<file path="config.mk">
export PLATFORM = asap7
export DESIGN_NAME = parallel_adder_stream_ctrl
export DESIGN_NICKNAME = d
export VERILOG_FILES = /design/src/rtl/parallel_adder_stream_ctrl.sv
export SDC_FILE = /design/constraint.sdc
export NUM_CORES = 2
export LEC_CHECK = 0
export ABC_AREA = 1
export BUFFER_PORTS_ARGS = -buffer_cell BUFx2_ASAP7_75t_R
export CAP_MARGIN = 30
export CORE_ASPECT_RATIO = 1.25
export CORE_MARGIN = 1
export CORE_UTILIZATION = 40
export CORNER = TC
export DETAILED_ROUTE_END_ITERATION = 6
export GPL_ROUTABILITY_DRIVEN = 0
export PLACE_DENSITY = 0.57
export SYNTH_ARGS = -nofsm -noshare
export SYNTH_HDL_FRONTEND = slang
export SYNTH_SLANG_ARGS = --single-unit
</file>
<file path="constraint.sdc">
# times in ps, capacitances in fF
create_clock -name clk -period 352 [get_ports clk]
set_clock_uncertainty 15 [all_clocks]
set_input_delay 70.4 -clock clk [delete_from_list [all_inputs] [get_ports clk]]
set_output_delay 70.4 -clock clk [all_outputs]
set_load 1 [all_outputs]
</file>
<file path="src/rtl/parallel_adder_stream_ctrl.sv">
// rtl/parallel_adder_stream_ctrl.sv - operand loader and bit-serial sequencer for a multi-operand adder
// Optional WAIT watchdog enabled by defining PAC_TIMEOUT_EN.
module parallel_adder_stream_ctrl #(
  parameter int M       = 32,
  parameter int N       = 32,
  parameter int RW      = 37,
  parameter int TIMEOUT = 256
) (
  input  logic          clk,
  input  logic          rst_n,
  input  logic          in_valid,
  output logic          in_ready,
  input  logic [N-1:0]  in_data,
  output logic          adder_clr,
  output logic [M-1:0]  adder_bits,
  input  logic [RW-1:0] adder_result,
  input  logic          adder_rdy,
  output logic          sum_valid,
  input  logic          sum_ready,
  output logic [RW-1:0] sum_data,
  output logic          busy,
  output logic          err
);

  localparam int WCW = (M > 1) ? $clog2(M) : 1;
  localparam int BCW = (N > 1) ? $clog2(N) : 1;
  localparam logic [WCW-1:0] WORD_LAST = WCW'(M - 1);
  localparam logic [BCW-1:0] BIT_LAST  = BCW'(N - 1);

  if (RW != N + $clog2(M)) begin : g_bad_rw
    $error("parallel_adder_stream_ctrl: RW must equal N + clog2(M)");
  end
  if (TIMEOUT < 1) begin : g_bad_timeout
    $error("parallel_adder_stream_ctrl: TIMEOUT must be at least 1");
  end

  typedef enum logic [2:0] {
    S_LOAD,
    S_CLEAR,
    S_STREAM,
    S_WAIT,
    S_HOLD
  } state_t;

  state_t          state_q;
  logic [WCW-1:0]  word_cnt_q;
  logic [BCW-1:0]  bit_cnt_q;
  logic [N-1:0]    opnd_q [M];
  logic            in_ready_q;
  logic            adder_clr_q;
  logic [M-1:0]    adder_bits_q;
  logic            sum_valid_q;
  logic [RW-1:0]   sum_data_q;
  logic            busy_q;

  logic [N-1:0]    opnd_sh_d [M];
  logic [M-1:0]    slice_d;

  // Operand k drives slice bit M-1-k, so operand 0 lands on the MSB.
  always_comb begin
    slice_d = '0;
    for (int k = 0; k < M; k++) begin
      slice_d[M-1-k] = opnd_q[k][0];
      opnd_sh_d[k]   = opnd_q[k] >> 1;
    end
  end

`ifdef PAC_TIMEOUT_EN
  localparam int TCW = (TIMEOUT > 1) ? $clog2(TIMEOUT) : 1;
  localparam logic [TCW-1:0] WAIT_LAST = TCW'(TIMEOUT - 1);
  logic [TCW-1:0] wait_cnt_q;
  logic           err_q;
`endif

  always_ff @(posedge clk or negedge rst_n) begin
    if (!rst_n) begin
      state_q      <= S_LOAD;
      word_cnt_q   <= '0;
      bit_cnt_q    <= '0;
      for (int k = 0; k < M; k++) opnd_q[k] <= '0;
      in_ready_q   <= 1'b0;
      adder_clr_q  <= 1'b0;
      adder_bits_q <= '0;
      sum_valid_q  <= 1'b0;
      sum_data_q   <= '0;
      busy_q       <= 1'b0;
`ifdef PAC_TIMEOUT_EN
      wait_cnt_q   <= '0;
      err_q        <= 1'b0;
`endif
    end else begin
      case (state_q)
        S_LOAD: begin
          in_ready_q <= 1'b1;
          if (in_valid && in_ready_q) begin
            opnd_q[word_cnt_q] <= in_data;
            if (word_cnt_q == WORD_LAST) begin
              word_cnt_q  <= '0;
              in_ready_q  <= 1'b0;
              adder_clr_q <= 1'b1;
              busy_q      <= 1'b1;
              state_q     <= S_CLEAR;
            end else begin
              word_cnt_q <= word_cnt_q + 1'b1;
            end
          end
        end
        S_CLEAR: begin
          adder_clr_q  <= 1'b0;
          adder_bits_q <= slice_d;
          for (int k = 0; k < M; k++) opnd_q[k] <= opnd_sh_d[k];
          bit_cnt_q    <= '0;
          state_q      <= S_STREAM;
        end
        S_STREAM: begin
          // N shifts in total leave the operand buffer cleared for the next load.
          if (bit_cnt_q == BIT_LAST) begin
            adder_bits_q <= '0;
            state_q      <= S_WAIT;
`ifdef PAC_TIMEOUT_EN
            wait_cnt_q   <= '0;
`endif
          end else begin
            adder_bits_q <= slice_d;
            for (int k = 0; k < M; k++) opnd_q[k] <= opnd_sh_d[k];
            bit_cnt_q    <= bit_cnt_q + 1'b1;
          end
        end
        S_WAIT: begin
          if (adder_rdy) begin
            sum_data_q  <= adder_result;
            sum_valid_q <= 1'b1;
            state_q     <= S_HOLD;
          end
`ifdef PAC_TIMEOUT_EN
          else if (wait_cnt_q == WAIT_LAST) begin
            err_q       <= 1'b1;
            sum_data_q  <= '1;
            sum_valid_q <= 1'b1;
            state_q     <= S_HOLD;
          end else begin
            wait_cnt_q <= wait_cnt_q + 1'b1;
          end
`endif
        end
        S_HOLD: begin
          if (sum_ready) begin
            sum_valid_q <= 1'b0;
            in_ready_q  <= 1'b1;
            busy_q      <= 1'b0;
            state_q     <= S_LOAD;
          end
        end
        default: begin
          state_q <= S_LOAD;
        end
      endcase
    end
  end

  assign in_ready   = in_ready_q;
  assign adder_clr  = adder_clr_q;
  assign adder_bits = adder_bits_q;
  assign sum_valid  = sum_valid_q;
  assign sum_data   = sum_data_q;
  assign busy       = busy_q;
`ifdef PAC_TIMEOUT_EN
  assign err        = err_q;
`else
  assign err        = 1'b0;
`endif

endmodule

</file>
==> impl.org <==
** Power and ir drop
- Switch Pwr :: about 0.018 W
- The internal portion of the total power is approximately 0.013 W.
- Logic gate share of total power :: between 70% and 80%
- Total power of the final layout :: around 0.031 W
- Net switching is between 50% and 60% of the power.
- Ratio of total power to cell area :: about 20,000 mW/mm^2
- Leakage :: about 1200 nW
- Sequential cells account for 14.4% of the total power.
- Worst supply voltage drop on vdd :: ~9.0 mV
- Per report_power, the clock group accounts for between 10% and 20% of the total.

** Status
- The flow ran to the end, but the final reports show violations.
- Violated checks :: negative setup slack

** Placement
- OpenSTA, run right after detailed placement, puts the worst setup slack at -41.8 ps.
- Buffers placed on the I/O ports in this run total around 150.
- Dpl cells :: around 11,000
- Once detailed placement completed, the half-perimeter wirelength came to roughly 23 mm.

** Timing
- Worst Slack Setup Final :: -34.9 ps
- For this run, the top clock speed supported by timing is 2580 MHz.
- Actual transition at the worst max-transition pin :: between 200 and 250 ps
- The max-slew violation count is 0.
- Setup repair after global routing missed its margin :: yes
- Setup total negative slack on the finished layout was measured at -19,695 ps.
- Worst slew slack as a fraction of its limit :: 26.8%
- Final Hold Violating Endpoints :: 0
- Final period util :: 110%
- Setup-violating endpoint count in the final report :: just over 1,000
- Counting I/O delays and the setup requirement, the final critical path takes between 300 and 400 ps.

** Critical path
- At the worst endpoint, the required time is 430 ps.
- The worst setup path is launched from a flop.
- Of all nets on the critical path, the largest fanout is 37.
- Critical path start-end classification :: flop to flop
- Worst R2R Setup Slack :: -35 ps
- Data arrives at the worst endpoint at ~470 ps.
- CP Capture Type :: flop

** Global routing
- Global routing used 11.8% of the available tracks.
- GRT Residual Overflow :: 0
- First-pass GRT wire length :: about 54 mm
- The number of global-route vias before repair is 87,277.
- Pin count of the biggest net entering global routing :: 93

** Clocking
- Root buffer selected by CTS :: BUFx16f
- Cts bufs inserted :: 66
- CTS saw roughly 1,100 sinks.
- Clock latency on the worst-skew pair, taken at its later pin, is 107 ps.
- # H-tree levels :: 3
- Buffer levels on the longest clock path :: 3
- TritonCTS built the clock tree.
- After clock tree synthesis, the clock-pin slew on the worst setup and hold paths is approximately 17 ps.

** Floorplan
- Number of cell rows :: 240
- Die height :: about 67 um
- Core outline area :: 0.00337 mm^2
- Die Area :: around 0.0036 mm^2
- Pin placement for this block handled between 100 and 150 I/O pins.
- In this run the horizontal extent of the chip is 54.0 um.
- For this configuration, the core starts out at a cell density of 40.2%.

** Yosys
- Sequential fraction of the synthesis area :: 31.1%
- Post-synthesis cell type count :: 30
- The synthesized netlist occupies a cell area of approximately 0.0014 mm^2.
- Synth Warn # :: 1
- Synthesis handed over a netlist of slightly below 10,000 instances.
- Dividing the synthesized area by the synthesized cell count gives roughly 0.14 um^2.
- Count of state elements after synthesis :: 1,110

** Detailed routing
- The routed layout has a little under 100k vias.
- Number of iterations in the first detailed-routing pass :: 7
- Vias per Instance :: between 8 and 9
- In the routed design, unresolved DRC markers number 0.
- In this run the remaining antenna-violating nets after routing total 0.
- The first routing iteration left about 1,700 violations.
- The routed design has around 36 mm of wire.
- Routed wire length per instance :: between 3 and 4 um

** Run
- Max_cap viols :: 0

** Hold path
- Hold crit path type :: input port to flop

** Finish
- Final std cells w/o fill :: 11,836
- Area Growth Syn to Fin :: 14.2%
- The post-route netlist has a little over an eighth of its cells at a drive strength greater than 1.
- The repair_antennas step left the layout with diodes totalling 0.
- Number of nets at the end of the flow :: around 11,000
- The filler cells instantiated in the layout total around 16,000.
==> cell usage in the layout, fill, tap and decap left out, types with 3 or more instances in the layout <==
cell type | Yosys | layout
BUFx8 | 0 | 12
AND3x1 | 4 | 3
AO21x1 | 42 | 42
INVx2 | 11 | 18
AND2x4 | 0 | 13
NOR2x1 | 52 | 51
BUFx3 | 144 | 355
TIEHIx1 | 1 | 1110
BUFx24 | 0 | 96
NOR3x1 | 6 | 6
INVx3 | 1 | 12
BUFx4f | 32 | 33
NAND3x1 | 2018 | 2016
BUFx6f | 24 | 398
INVx1 | 1168 | 1145
AOI21x1 | 5 | 5
AND2x2 | 39 | 26
AO22x1 | 32 | 32
XOR2x2 | 5 | 5
BUFx10 | 0 | 56
DFFASRHQNx1 | 1110 | 1110
INVx5 | 0 | 3
INVx4 | 0 | 9
BUFx16f | 0 | 16
NAND2x1 | 1065 | 1065
BUFx12f | 0 | 122
BUFx2 | 910 | 319
OAI21x1 | 3013 | 3013
==> registers in the layout, summed over array words and instances (netlist names) <==
| signal | count |
|---|---|
| state_q | 3 |
| adder_clr | 1 |
| word_cnt_q | 5 |
| busy | 1 |
| bit_cnt_q | 5 |
| in_ready | 1 |
| sum_data | 37 |
| sum_valid | 1 |
| adder_bits | 32 |
| opnd_q | 1024 |
==> power groups by stage <==
stage	registers, W	logic [W]	clock network [W]
global route	0.00449	0.0234	0.00386
detailed placement	0.00452	0.0208	0
global placement	0.00451	0.0207	0
floorplan	0.00447	0.0166	0
finish	0.00444	0.0227	0.00373
CTS	0.00445	0.0218	0.00376
==> synth_stat cells <==
library cell / number / area share, %
INVx2: 11 / 0.047
AO32x1: 2 / 0.017
OA211x2: 1 / 0.0086
OAI22x1: 1 / 0.011
NOR2x1: 52 / 0.34
BUFx6f: 24 / 0.26
BUFx4: 26 / 0.20
NOR2x2: 1 / 0.011
BUFx3: 144 / 0.93
TIEHIx1: 1 / 0.0032
BUFx4f: 32 / 0.28
AO22x1: 32 / 0.31
NAND3x1: 2018 / 24
XOR2x2: 5 / 0.059
TIELOx1: 1 / 0.0032
BUFx2: 910 / 4.9
OA21x2: 2 / 0.015
AO21x1: 42 / 0.27
DFFASRHQNx1: 1110 / 31
AND3x1: 4 / 0.026
BUFx5: 21 / 0.18
OR3x1: 2 / 0.013
INVx3: 1 / 0.0054
INVx1: 1168 / 3.8
AOI21x1: 5 / 0.043
OAI21x1: 3013 / 26
XNOR2x2: 1 / 0.012
NOR3x1: 6 / 0.071
AND2x2: 39 / 0.25
NAND2x1: 1065 / 6.9
==> metrics by stage <==
stage,utilization (%),area [um^2],hold WS [ps]
4_1_cts,45.4,1530,0.711
5_1_grt,45.8,1540,15.1
3_5_place_dp,43.4,1460,49.8
3_3_place_gp,43.4,1460,49.3
6_report,45.8,1540,23.2
2_1_floorplan,-,1410,34.2
==> path summary, 6_finish.rpt <==
path | startpoint | end | cells after the start
hold / removal | in_valid | adder_clr$_DFFE_PN0P_ | 5
hold reg to reg | opnd_q[832]$_DFFE_PN0P_ | opnd_q[832]$_DFFE_PN0P_ | 3
setup reg to reg | state_q[0]$_DFFE_PN0P_ | opnd_q[245]$_DFFE_PN0P_ | 10
setup / recovery | state_q[0]$_DFFE_PN0P_ | opnd_q[245]$_DFFE_PN0P_ | 10
max in group asynchronous | rst_n | opnd_q[773]$_DFFE_PN0P_ | 6
min in group asynchronous | rst_n | adder_bits[7]$_DFFE_PN0P_ | 4
==> final cells by class <==
class / count / area [um^2] / share of cell area, %
multi-input combinational: 6291 / 789 / 51.1
sequential: 1110 / 421 / 27.3
timing repair buffer: 1301 / 173 / 11.2
inverter: 1180 / 52.7 / 3.41
tie: 1111 / 48.6 / 3.15
clock buffer: 106 / 35.5 / 2.30
tap: 722 / 21.1 / 1.36
clock inverter: 13 / 1.71 / 0.111
timing repair inverter: 2 / 0.408 / 0.0265
==> cells by family after synthesis <==
group | after synthesis | share of synthesized area (%)
DFF | 1110 | 31.1
xor gates and xnor gates | 6 | 0.0712
AOI/OAI and AO/OA | 3098 | 26.7
buffers and inverters | 2337 | 10.6
and+or+nand+nor | 3187 | 31.5
other | 2 | 0.00647
==> layer usage <==
metal	GRT usage [%]	up-vias	routed length, um
M7	0	-	0
M4	1.72	382	3600
M6	0	0	4
M3	26.1	5470	19200
M5	1.25	2	537
M2	28.1	57197	13100
M1	-	33629	-
==> critical path: stages, from the launching register on <==
cell and delay, ps:
DFFASRHQNx1 68, NAND2x1 30, NOR2x2 22, BUFx6f 24, BUFx6f 24, BUFx3 32, BUFx10 40, OAI21x1 34
OAI21x1 18, NAND3x1 21, NAND2x1 11
==> what timing repair did <==
item	in CTS	in global routing
setup buffers	17	29
gates resized for setup	194	146
pin swaps	122	42
endpoints found under the setup margin	1023	1028
hold endpoints to repair	249	0
hold buffers	160	0
gates cloned	18	27
Power figures use the tool's default switching activity.
